--- src/rtl/fpu_add_issue_if.sv ---
// Request, adder-side and response signals of the fpu_add_issue stage.
interface fpu_add_issue_if #(
  parameter int TAG_W = 4
);
  logic             req_valid;
  logic             req_ready;
  logic [31:0]      req_a;
  logic [31:0]      req_b;
  logic             req_sub;
  logic [TAG_W-1:0] req_tag;

  logic [31:0]      add_src_a;
  logic [31:0]      add_src_b;
  logic             add_subtract;
  logic [31:0]      add_dest;

  logic             rsp_valid;
  logic             rsp_ready;
  logic [31:0]      rsp_result;
  logic [TAG_W-1:0] rsp_tag;

  modport slave (
    input  req_valid, req_a, req_b, req_sub, req_tag, add_dest, rsp_ready,
    output req_ready, add_src_a, add_src_b, add_subtract, rsp_valid, rsp_result, rsp_tag
  );

  modport master (
    output req_valid, req_a, req_b, req_sub, req_tag, add_dest, rsp_ready,
    input  req_ready, add_src_a, add_src_b, add_subtract, rsp_valid, rsp_result, rsp_tag
  );
endinterface

--- src/rtl/fpu_add_issue.sv ---
// Issue/retire wrapper for the 1-cycle registered FP adder: 3-cycle accept-to-response, credit-limited to DEPTH ops.
// Zero/denormal operands bypass the adder; FPU_ADD_SPECIALS_EN also bypasses inf/NaN operands.
module fpu_add_issue #(
  parameter int DEPTH = 4,
  parameter int TAG_W = 4
) (
  input logic           clk,
  input logic           rst_n,
  fpu_add_issue_if.slave io
);
  localparam int PW = (DEPTH > 1) ? $clog2(DEPTH) : 1;
  localparam int CW = $clog2(DEPTH) + 1;
  localparam logic [CW-1:0] DEPTH_C = CW'(DEPTH);

  logic [CW-1:0]    cnt_q, cnt_d, occ_q, occ_d;
  logic [PW-1:0]    wr_ptr_q, rd_ptr_q;
  logic [31:0]      res_mem_q [DEPTH];
  logic [TAG_W-1:0] tag_mem_q [DEPTH];

  logic             s1_valid_q, s1_byp_q, s2_valid_q, s2_byp_q;
  logic [TAG_W-1:0] s1_tag_q, s2_tag_q;
  logic [31:0]      s1_bval_q, s2_bval_q;
  logic [31:0]      src_a_q, src_b_q;
  logic             sub_q;

  logic        accept, pop, push;
  logic        a_zero, b_zero, byp_d;
  logic [31:0] b_adj, bval_d, wr_dat;

  assign io.req_ready    = (cnt_q < DEPTH_C);
  assign accept          = io.req_valid & io.req_ready;
  assign io.rsp_valid    = (occ_q != '0);
  assign pop             = io.rsp_valid & io.rsp_ready;
  assign push            = s2_valid_q;
  assign io.rsp_result   = res_mem_q[rd_ptr_q];
  assign io.rsp_tag      = tag_mem_q[rd_ptr_q];
  assign io.add_src_a    = src_a_q;
  assign io.add_src_b    = src_b_q;
  assign io.add_subtract = sub_q;
  assign wr_dat          = s2_byp_q ? s2_bval_q : io.add_dest;

  assign a_zero = (io.req_a[30:23] == 8'h00);
  assign b_zero = (io.req_b[30:23] == 8'h00);
  assign b_adj  = {io.req_b[31] ^ io.req_sub, io.req_b[30:0]};

`ifdef FPU_ADD_SPECIALS_EN
  logic a_max, b_max, a_nan, b_nan, a_inf, b_inf;
  assign a_max = (io.req_a[30:23] == 8'hFF);
  assign b_max = (io.req_b[30:23] == 8'hFF);
  assign a_nan = a_max & (io.req_a[22:0] != '0);
  assign b_nan = b_max & (io.req_b[22:0] != '0);
  assign a_inf = a_max & (io.req_a[22:0] == '0);
  assign b_inf = b_max & (io.req_b[22:0] == '0);
`endif

  // Bypass value is resolved at accept so the adder result is never needed for these ops.
  always_comb begin
    byp_d  = 1'b1;
    bval_d = '0;
    if (a_zero && b_zero) bval_d = '0;
    else if (a_zero)      bval_d = b_adj;
    else if (b_zero)      bval_d = io.req_a;
    else                  byp_d  = 1'b0;
`ifdef FPU_ADD_SPECIALS_EN
    if (a_nan || b_nan || (a_inf && b_inf && (io.req_a[31] != b_adj[31]))) begin
      byp_d  = 1'b1;
      bval_d = 32'h7FC0_0000;
    end else if (a_inf) begin
      byp_d  = 1'b1;
      bval_d = io.req_a;
    end else if (b_inf) begin
      byp_d  = 1'b1;
      bval_d = b_adj;
    end
`endif
  end

  always_comb begin
    cnt_d = cnt_q;
    if (accept && !pop)      cnt_d = cnt_q + CW'(1);
    else if (!accept && pop) cnt_d = cnt_q - CW'(1);
    occ_d = occ_q;
    if (push && !pop)        occ_d = occ_q + CW'(1);
    else if (!push && pop)   occ_d = occ_q - CW'(1);
  end

  always_ff @(posedge clk or negedge rst_n) begin
    if (!rst_n) begin
      cnt_q      <= '0;
      occ_q      <= '0;
      wr_ptr_q   <= '0;
      rd_ptr_q   <= '0;
      s1_valid_q <= 1'b0;
      s1_byp_q   <= 1'b0;
      s1_tag_q   <= '0;
      s1_bval_q  <= '0;
      s2_valid_q <= 1'b0;
      s2_byp_q   <= 1'b0;
      s2_tag_q   <= '0;
      s2_bval_q  <= '0;
      src_a_q    <= '0;
      src_b_q    <= '0;
      sub_q      <= 1'b0;
      for (int i = 0; i < DEPTH; i++) begin
        res_mem_q[i] <= '0;
        tag_mem_q[i] <= '0;
      end
    end else begin
      cnt_q      <= cnt_d;
      occ_q      <= occ_d;
      s1_valid_q <= accept;
      if (accept) begin
        src_a_q   <= io.req_a;
        src_b_q   <= io.req_b;
        sub_q     <= io.req_sub;
        s1_tag_q  <= io.req_tag;
        s1_byp_q  <= byp_d;
        s1_bval_q <= bval_d;
      end
      s2_valid_q <= s1_valid_q;
      s2_byp_q   <= s1_byp_q;
      s2_tag_q   <= s1_tag_q;
      s2_bval_q  <= s1_bval_q;
      if (push) begin
        res_mem_q[wr_ptr_q] <= wr_dat;
        tag_mem_q[wr_ptr_q] <= s2_tag_q;
        wr_ptr_q            <= wr_ptr_q + PW'(1);
      end
      if (pop) rd_ptr_q <= rd_ptr_q + PW'(1);
    end
  end

  // Credits reserve a slot for every in-flight op, so the adder never overruns the FIFO.
  assert property (@(posedge clk) disable iff (!rst_n) !(push && (occ_q == DEPTH_C)));
endmodule

--- src/flat_wrapper.sv ---
// flat-port wrapper written by rule: the top's interface ports become plain ports
module fpu_add_issue_flat 
#(
  parameter int DEPTH = 4,
  parameter int TAG_W = 4
)
  (clk, rst_n, io_req_valid, io_req_a, io_req_b, io_req_sub, io_req_tag, io_add_dest, io_rsp_ready, io_req_ready, io_add_src_a, io_add_src_b, io_add_subtract, io_rsp_valid, io_rsp_result, io_rsp_tag);
  fpu_add_issue_if #(.TAG_W(TAG_W)) io_i ();
  input logic clk;
  input logic rst_n;
  input wire logic [$bits(io_i.req_valid)-1:0] io_req_valid;
  input wire logic [$bits(io_i.req_a)-1:0] io_req_a;
  input wire logic [$bits(io_i.req_b)-1:0] io_req_b;
  input wire logic [$bits(io_i.req_sub)-1:0] io_req_sub;
  input wire logic [$bits(io_i.req_tag)-1:0] io_req_tag;
  input wire logic [$bits(io_i.add_dest)-1:0] io_add_dest;
  input wire logic [$bits(io_i.rsp_ready)-1:0] io_rsp_ready;
  output wire logic [$bits(io_i.req_ready)-1:0] io_req_ready;
  output wire logic [$bits(io_i.add_src_a)-1:0] io_add_src_a;
  output wire logic [$bits(io_i.add_src_b)-1:0] io_add_src_b;
  output wire logic [$bits(io_i.add_subtract)-1:0] io_add_subtract;
  output wire logic [$bits(io_i.rsp_valid)-1:0] io_rsp_valid;
  output wire logic [$bits(io_i.rsp_result)-1:0] io_rsp_result;
  output wire logic [$bits(io_i.rsp_tag)-1:0] io_rsp_tag;
  assign io_i.req_valid = io_req_valid;
  assign io_i.req_a = io_req_a;
  assign io_i.req_b = io_req_b;
  assign io_i.req_sub = io_req_sub;
  assign io_i.req_tag = io_req_tag;
  assign io_i.add_dest = io_add_dest;
  assign io_i.rsp_ready = io_rsp_ready;
  assign io_req_ready = io_i.req_ready;
  assign io_add_src_a = io_i.add_src_a;
  assign io_add_src_b = io_i.add_src_b;
  assign io_add_subtract = io_i.add_subtract;
  assign io_rsp_valid = io_i.rsp_valid;
  assign io_rsp_result = io_i.rsp_result;
  assign io_rsp_tag = io_i.rsp_tag;
  fpu_add_issue #(.DEPTH(DEPTH), .TAG_W(TAG_W)) u_core (.clk(clk), .rst_n(rst_n), .io(io_i));
endmodule
--- config.mk ---
export PLATFORM = ihp-sg13g2
export DESIGN_NAME = fpu_add_issue_flat
export DESIGN_NICKNAME = d
export VERILOG_FILES = /design/src/rtl/fpu_add_issue_if.sv /design/src/rtl/fpu_add_issue.sv /design/src/flat_wrapper.sv
export SDC_FILE = /design/constraint.sdc
export NUM_CORES = 1
export LEC_CHECK = 0
export BUFFER_PORTS_ARGS = -buffer_cell sg13g2_buf_2
export CORE_UTILIZATION = 61
export CTS_CLUSTER_SIZE = 4
export DETAILED_ROUTE_END_ITERATION = 10
export GPL_ROUTABILITY_DRIVEN = 0
export MAX_ROUTING_LAYER = Metal4
export PLACE_DENSITY = 0.88
export SETUP_SLACK_MARGIN = 0.5
export SLEW_MARGIN = 5
export SYNTH_ARGS = -nofsm -noshare
export SYNTH_HDL_FRONTEND = slang
export SYNTH_SLANG_ARGS = --single-unit
--- constraint.sdc ---
create_clock -name clk -period 2 [get_ports clk]
set_input_delay 0.2 -clock clk [delete_from_list [all_inputs] [get_ports clk]]
set_output_delay 0.2 -clock clk [all_outputs]
set_load 0.005 [all_outputs]
Yosys cells after proc, flatten, opt, wreduce, memory -nomap -nowiden
Cells that the tools add are included.
- input bits: 105
- bits in registers: 295
- logic and storage cells: 75
- add/subtract/negate cells: 6
- magnitude comparators: 4
- reduce and logical (&&, ||, !) cells: 14
- bitwise operators: 5
- mux-type cells: 23
- operators with widths (kind ; count):
    32-bit 2-to-1 mux ; 7
    128-bit bitwise mux ; 1
    32-bit binary-select mux with 2-bit select ; 1
    32-bit demux with 2-bit select ; 1
    16-bit bitwise mux ; 1
    8-bit zero test ; 2
    3-bit 2-to-1 mux ; 4
    4-bit 2-to-1 mux ; 3
    4-bit binary-select mux with 2-bit select ; 1
    4-bit demux with 2-bit select ; 1
    3-bit by 1-bit adder with 3-bit output (second input constant) ; 2
    3-bit greater-or-equal comparator (second input constant) ; 2
    1-bit logical AND ; 6
    2-bit inverter with 3-bit output ; 2
    3-bit by 1-bit subtractor with 3-bit output (second input constant) ; 2
    2-bit by 1-bit adder with 2-bit output (second input constant) ; 2
    2-bit nonzero test ; 2
    1-bit zero test ; 3
    3-bit by 1-bit less-than comparator with 1-bit output (second input constant) ; 1
    3-bit less-than comparator (second input constant) ; 1
    1-bit 2-to-1 mux ; 3
    3-bit nonzero test ; 1
    1-bit bitwise AND ; 2
    1-bit XOR ; 1

Logic depth before layout (Yosys ltp)
Gate-level depths: netlist of run 1.
- depth in word-level cells: 6
- mapped depth: 7
- gate-level depth less buffers: 5

Least setup slack after synthesis of run 1
Ideal clock, no wire load.
- path kind: register -> output
- start: register u_core.rd_ptr_q[0]
- end: output port io_rsp_result[10]
- stages on the path, launching flop included: 5
- slack: 1.035 ns
- data required time: 1.800 ns
- arrival time: 0.765 ns
- path through: dfrbpq_1 > buf_1 > buf_8 > buf_4 > mux4_1
- word-level cells in the longest chain between the ends: 4
- RTL lines (item ; RTL line ; source):
    from (decl) ; fpu_add_issue.sv:16 ; logic [PW-1:0] wr_ptr_q, rd_ptr_q;
    from (signal assigned) ; fpu_add_issue.sv:129 ; if (pop) rd_ptr_q <= rd_ptr_q + PW'(1);
    2-bit inverter with 3-bit output (not written as such) ; fpu_add_issue.sv:35 ; assign io.rsp_result = res_mem_q[rd_ptr_q];
    32-bit binary-select mux with 2-bit select ; fpu_add_issue.sv:35 ;
    32-bit 2-to-1 mux (not written as such) (2 in series) ; fpu_add_issue.sv:35 ;
    to (decl) ; flat_wrapper.sv:23 ; output wire logic [$bits(io_i.rsp_result)-1:0] io_rsp_result;
Every way passes these cells. The select of a mux whose other input is x is not followed.

Final worst setup path of run 1
- start: register u_core.rd_ptr_q[0]
- end: output port io_rsp_result[1]
The elaborated chain is that of the path after synthesis.

==> results.sh, run 1 <==
export IMPL_status="finished, violations left"
export IMPL_violations="fanout limit"
export IMPL_synthCells=992
export IMPL_crit_arrival_ns=1.25
export IMPL_antenna_left=0
export IMPL_vdd_ir_drop_max_mv=15.66
export IMPL_synth_area_leaders="dfrbpq_1 63%, mux2_1 6.8%, mux4_1 6.0%"
export IMPL_synth_top_area_frac=0.6295
export IMPL_start_util=0.6280
export IMPL_p_total_uw=26340
export IMPL_critPathLaunch="u_core.rd_ptr_q[0]"
export IMPL_r2r_start="u_core.cnt_q[2]"
export IMPL_grt_max_degree=17
export IMPL_clock_fmax_mhz=689.1
export IMPL_cts_tree="done"
export IMPL_final_layout_size_suffix_gt1_frac=0.2407
export IMPL_finalSetupViolations=0
export IMPL_io_buffers=207
export IMPL_syn_to_final_growth_pct=30.58
export IMPL_clock_tree_root_cell="buf_8"
export IMPL_drv_slew=0
export IMPL_rsz0062_at_grt="yes"
export IMPL_leakage_uw=0.7450
export IMPL_fin_crit_sh=0.7255
export IMPL_wl_per_cell_um=38.00
export IMPL_synth_common_cells="295 x dfrbpq_1, 132 x nand2_1, 107 x o21ai_1, 86 x mux2_1, 68 x a21oi_1"
export IMPL_design_area_um2=29980
export IMPL_worst_slew_pin_slew_ns=0.3244
export IMPL_nets=1521
export IMPL_drt_iter0_drc=1011
export IMPL_coreArea_um2=36560
export IMPL_boundaryPins=208
export IMPL_endpoint_kind="primary output"
export IMPL_synthFlopType="dfrbpq_1"
export IMPL_viasPerCell=7.109
export IMPL_power_density_nw_per_um2=878.5
export IMPL_drt_total_wl_um=54000
export IMPL_num_vias=10102
export IMPL_antenna_found_initial=0
export IMPL_post_route_drc_count=0
export IMPL_yosysSeqAreaShare=0.6295
export IMPL_insertion_delay_ns=0.40
export IMPL_yosys_warnings=1
export IMPL_grt_pass1_wl_um=80990
export IMPL_dieArea_um2=52440
export IMPL_drv_fanout=1
export IMPL_antennaDiodeCount=0
export IMPL_overflow=0
export IMPL_finClkSkew_ns=0.01553
export IMPL_syn_nets=1097
export IMPL_hold_class="primary input to flop"
export IMPL_finalHoldViolations=0
export IMPL_post_dp_hpwl_um=33610
export IMPL_yosysTopAreaCell="dfrbpq_1"
export IMPL_cp_start_kind="flop"
export IMPL_slew_headroom=0.8706
export IMPL_tns_ns=0
export IMPL_tap_cells=0
export IMPL_avgSynthCellArea_um2=23.14
export IMPL_die_y_um=229.0
export IMPL_synthMostInstantiatedCell="dfrbpq_1"
export IMPL_cts_path_max_buffers=3
export IMPL_grt_usage=0.1861
export IMPL_dr_pass1_iters=5
export IMPL_critical_path_required_ns=1.80
export IMPL_worstPathMaxFanout=7
export IMPL_synth_seq_cells=295
export IMPL_critPathKind="flop to primary output"
export IMPL_die_x_um=229.0
export IMPL_min_period_ns=1.451
export IMPL_path_clk_slew_ns=0.02
export IMPL_cts_htree_levels=4
export IMPL_min_from="io_req_a[7]"
export IMPL_yosysUniqueCellTypes=29
export IMPL_first_global_vias=10411
export IMPL_cts_sinks=295
export IMPL_placed_area_um2=24920
export IMPL_netlist_area_um2=22960
export IMPL_row_count=50
export IMPL_cts_buffers=91
export IMPL_drv_cap=0
==> final cells by class <==
| cell class | instances | area, um^2 |
|---|---|---|
| clock buffer | 97 | 4378 |
| clock inverter | 1 | 5.443 |
| multi-input combinational | 611 | 7319 |
| fill | 1085 | 6579 |
| sequential | 295 | 14460 |
| inverter | 4 | 27.22 |
| timing repair buffer | 413 | 3796 |
==> cells by family (layout without fill, tap and decap cells) <==
kind of cell,after synthesis,in the layout,synth area share
AOI/OAI and AO/OA,185,185,0.07395
xor gates and xnor gates,11,11,0.006954
buffers and inverters,86,515,0.05216
DFF,295,295,0.6295
muxes,122,122,0.1277
and+or+nand+nor,293,293,0.1098
==> worst paths after layout <==
kind | endpoint | slack (ns) | cells after the start
max in group asynchronous | u_core.io.add_src_b[15] | 1.18 | 4
worst max-delay path | io_rsp_result[1] | 0.55 | 3
min in group asynchronous | u_core.s1_bval_q[20] | 0.20 | 2
worst min register to register | u_core.push | 0.19 | 0
worst max register to register | u_core.io.add_src_a[18] | 0.61 | 5
worst min-delay path | u_core.io.add_src_a[7] | 0.03 | 2
==> sequential cells by signal, summed over array words and instances, names as in the netlist <==
register and count:
u_core.cnt_q 3, u_core.io.add_src_a 32, u_core.io.add_src_b 32, u_core.io.add_subtract 1
u_core.occ_q 3, u_core.push 1, u_core.rd_ptr_q 2, u_core.res_mem_q 128
u_core.s1_bval_q 32, u_core.s1_byp_q 1, u_core.s1_tag_q 4, u_core.s1_valid_q 1
u_core.s2_bval_q 32, u_core.s2_byp_q 1, u_core.s2_tag_q 4, u_core.tag_mem_q 16
u_core.wr_ptr_q 2
==> where the power goes <==
group	switching, uW	internal, uW	total (uW)
sequential	988	11100	12100
combinational	2170	2650	4820
clock	2480	6970	9460
total	5640	20700	26300
==> routing by layer <==
| layer | wire length, um | vias to the layer above | part of all wire | track usage |
|---|---|---|---|---|
| Metal5 | 0 | - | 0 | - |
| Metal4 | 3770 | 0 | 0.070 | 0.01410 |
| Metal3 | 22150 | 487 | 0.41 | 0.1914 |
| Metal2 | 28090 | 4965 | 0.52 | 0.3514 |
| Metal1 | - | 4650 | - | - |
==> worst max-delay path: stages, from the launching register on <==
cell and delay, ns:
dfrbpq_2 0.23, buf_1 0.21, mux4_1 0.32, buf_2 0.10
==> layout by cell type, fill, tap and decap left out, types with 2 or more instances in the layout <==
master,Yosys,final
xnor2_1,9,9
nand3_1,28,28
buf_8,16,3
nand2_2,3,3
nor4_2,4,4
and2_1,3,2
nand3b_1,4,4
xor2_1,2,2
mux4_1,36,36
nor2b_1,33,33
buf_16,3,96
buf_1,16,146
a21oi_1,68,68
o21ai_1,107,107
dfrbpq_2,0,2
buf_4,21,7
inv_1,3,4
dlygate4sd3_1,0,34
dfrbpq_1,295,293
nand2_1,132,132
nand4_1,48,48
nor2_1,33,33
a22oi_1,9,9
buf_2,26,224
mux2_1,86,86
==> per-stage QoR <==
stage,hold WS [ns],worst slack (ns),std cells,utilization
after floorplan,0.1836,1.035,992,-
after global placement,0.1846,0.6322,1286,0.6817
after detailed placement,0.1879,0.5936,1286,0.6817
after CTS,0.00008915,0.4651,1418,0.8180
after global routing,0.001556,0.4807,1421,0.8201
final,0.02833,0.5489,1421,0.8201
==> what timing repair did <==
action                                 in CTS  in global routing
endpoints found under the hold margin      35                  0
pin swaps                                   0                  1
setup endpoints to repair                  28                 40
gates resized for setup                    13                 12
hold buffers                               34                  0
setup buffers                               0                  3
No activity file was read; power rests on OpenSTA's default activity.
==> inputs of run 2 (changes only) <==
Settings changed: ABC_AREA set to 1, CORE_UTILIZATION 61 to 56, PLACE_DENSITY 0.88 to 0.82.
Clock period 2 ns to 1.4 ns, I/O delays scaled along.
==> run 2 against run 1 <==
Net effect: the flow finishes with violations (fanout limit, setup timing); register-to-register slack worse by 0.36 ns; first-iteration DRC count up 61%; clock skew down 0.0012 ns; total power up 68%; worst hold slack better by 0.0072 ns; cell area up 19%.
==> results.sh, run 2 <==
export IMPL_grt_max_degree=17
export IMPL_post_dp_hpwl_um=33940
export IMPL_rsz0062_at_grt="yes"
export IMPL_leakage_uw=0.7914
export IMPL_worstRegToRegCells=7
export IMPL_slew_headroom=0.8828
export IMPL_violations="fanout limit, setup timing"
export IMPL_antenna_found_initial=0
export IMPL_swShare=0.2602
export IMPL_largest_register_ffs=128
export IMPL_intPower_uw=32820
export IMPL_finalHoldViolations=0
export IMPL_die_y_um=236.3
export IMPL_critPathLaunch="u_core.rd_ptr_q[1]"
export IMPL_clock_tree_root_cell="buf_8"
export IMPL_post_route_drc_count=0
export IMPL_synth_top_area_frac=0.6372
export IMPL_drv_slew=0
export IMPL_dp_slack_ns=0.1080
export IMPL_overflow=0
export IMPL_drt_iter0_drc=1624
export IMPL_r2r_start="u_core.occ_q[0]"
export IMPL_critical_path_required_ns=1.26
export IMPL_pwr_share_clk=0.315
export IMPL_min_from="io_req_a[28]"
export IMPL_synthFlopType="dfrbpq_1"
export IMPL_synthMostInstantiatedCell="dfrbpq_1"
export IMPL_critPathKind="flop to primary output"
export IMPL_yosysSeqAreaShare=0.6372
export IMPL_netlist_area_um2=22680
export IMPL_drv_cap=0
export IMPL_insertion_delay_ns=0.41
export IMPL_switchingPower_uw=11540
export IMPL_status="finished, violations left"
export IMPL_grt_pass1_wl_um=94440
export IMPL_worstPathMaxFanout=8
export IMPL_synth_area_leaders="dfrbpq_1 64%, mux2_1 18%, a21oi_1 3.6%"
export IMPL_final_common_cell="dfrbpq_1"
export IMPL_yosysUniqueCellTypes=27
export IMPL_min_period_ns=1.530
export IMPL_fill_cells=624
export IMPL_die_x_um=236.3
export IMPL_syn_nets=1081
export IMPL_synth_seq_cells=295
export IMPL_power_frac_seq=0.404
export IMPL_grt_usage=0.2088
export IMPL_synthCells=976
export IMPL_hold_class="primary input to flop"
export IMPL_tap_cells=0
export IMPL_yosysTopAreaCell="dfrbpq_1"
export IMPL_cts_tree="done"
export IMPL_drv_fanout=1
export IMPL_crit_arrival_ns=1.39
export IMPL_dieArea_um2=55820
export IMPL_cts_sinks=295
export IMPL_viasPerCell=7.952
export IMPL_coreArea_um2=39440
export IMPL_syn_to_final_growth_pct=57.11
export IMPL_vdd_ir_drop_max_mv=46.91
export IMPL_num_vias=12389
export IMPL_holdWs_ns=0.03550
export IMPL_first_global_vias=11250
export IMPL_antennaDiodeCount=0
export IMPL_power_density_nw_per_um2=1245
export IMPL_cts_buffers=91
export IMPL_pwr_share_comb=0.282
export IMPL_r2r_end="u_core.cnt_q[1]"
export IMPL_row_count=52
export IMPL_wl_per_cell_um=53.39
export IMPL_finalSetupViolations=19
export IMPL_clock_fmax_mhz=653.7
export IMPL_crit_path_end="io_rsp_result[0]"
export IMPL_cts_htree_levels=4
export IMPL_antenna_left=0
export IMPL_final_cell_mix="283 x dfrbpq_1, 249 x buf_2, 220 x mux2_1, 161 x buf_16, 93 x buf_1"
export IMPL_cts_path_max_buffers=3
export IMPL_tns_ns=-0.8210
export IMPL_fin_crit_sh=1.093
export IMPL_cp_start_kind="flop"
export IMPL_layout_setup_ws_ns=-0.1297
export IMPL_worst_slew_pin_slew_ns=0.2939
export IMPL_final_layout_size_suffix_gt1_frac=0.4024
export IMPL_drt_total_wl_um=83190
export IMPL_finClkSkew_ns=0.01433
export IMPL_boundaryPins=208
export IMPL_start_util=0.5751
export IMPL_reg2reg_slack_ns=0.25
export IMPL_endpoint_kind="primary output"
export IMPL_io_buffers=207
export IMPL_avgSynthCellArea_um2=23.24
export IMPL_top_register="u_core.res_mem_q"
export IMPL_path_clk_slew_ns=0.02
export IMPL_synth_common_cells="295 x dfrbpq_1, 229 x mux2_1, 111 x nand2_1, 90 x a21oi_1, 68 x a22oi_1"
export IMPL_nets=1658
export IMPL_yosys_warnings=1
export IMPL_dr_pass1_iters=5
run 2: kinds of logic after synthesis:
kind of cell | synth area share
AOI/OAI and AO/OA | 0.08453
xor gates and xnor gates | 0.005120
buffers and inverters | 0.03456
DFF | 0.6372
muxes | 0.1832
and+or+nand+nor | 0.05536
run 2: worst max-delay path: stages (launching register included):
cell	delay (ns)
dfrbpq_2	0.22
buf_8	0.11
buf_1	0.22
a21oi_2	0.10
a22oi_1	0.20
buf_2	0.13
run 2: layer usage:
| metal | vias to the layer above | GRT usage | routed length (um) |
|---|---|---|---|
| Metal4 | 0 | 0.01967 | 12680 |
| Metal1 | 4849 | - | - |
| Metal5 | - | - | 0 |
| Metal2 | 6208 | 0.3904 | 38520 |
| Metal3 | 1332 | 0.2149 | 31990 |
run 2: layout make-up:
cell class	count	area, um^2	share of cell area
multi-input combinational	591	7929	0.2225
clock inverter	1	5.443	0.0001527
inverter	24	215.9	0.006059
sequential	295	14470	0.4062
clock buffer	97	4378	0.1229
timing repair buffer	550	8633	0.2423
run 2: worst min path at each step:
stage                      endpoint  slack [ns]  cells after the start
6_report       u_core.s1_bval_q[28]        0.04                      3
5_1_grt        u_core.s1_bval_q[28]      -0.002                      3
4_1_cts        u_core.s1_bval_q[27]       0.002                      3
3_5_place_dp            u_core.push        0.19                      0
3_3_place_gp            u_core.push        0.19                      0
2_1_floorplan           u_core.push        0.18                      0
run 2: repair_timing:
item	CTS	global route
setup buffers	40	51
resized for setup	266	221
hold buffers	72	0
hold endpoints to repair	89	0
setup endpoints to repair	281	276
pin swaps	37	78
run 2: stage by stage:
stage          total power, uW  area (um^2)  utilization  cells
6_report                 44360        35630       0.9036   1558
3_3_place_gp             24020        25460       0.6456   1296
4_1_cts                  40100        33380       0.8464   1507
2_1_floorplan            20950        22680            -    976
3_5_place_dp             24320        25470       0.6458   1297
5_1_grt                  45250        35630       0.9036   1558
run 2: power by group through the flow:
stage,sequential (uW),combinational (uW),clock (uW)
floorplan,16800,4170,0
global placement,17100,6930,0
detailed placement,17200,7160,0
CTS,17300,9450,13400
global route,18000,13000,14200
finish,17900,12500,14000
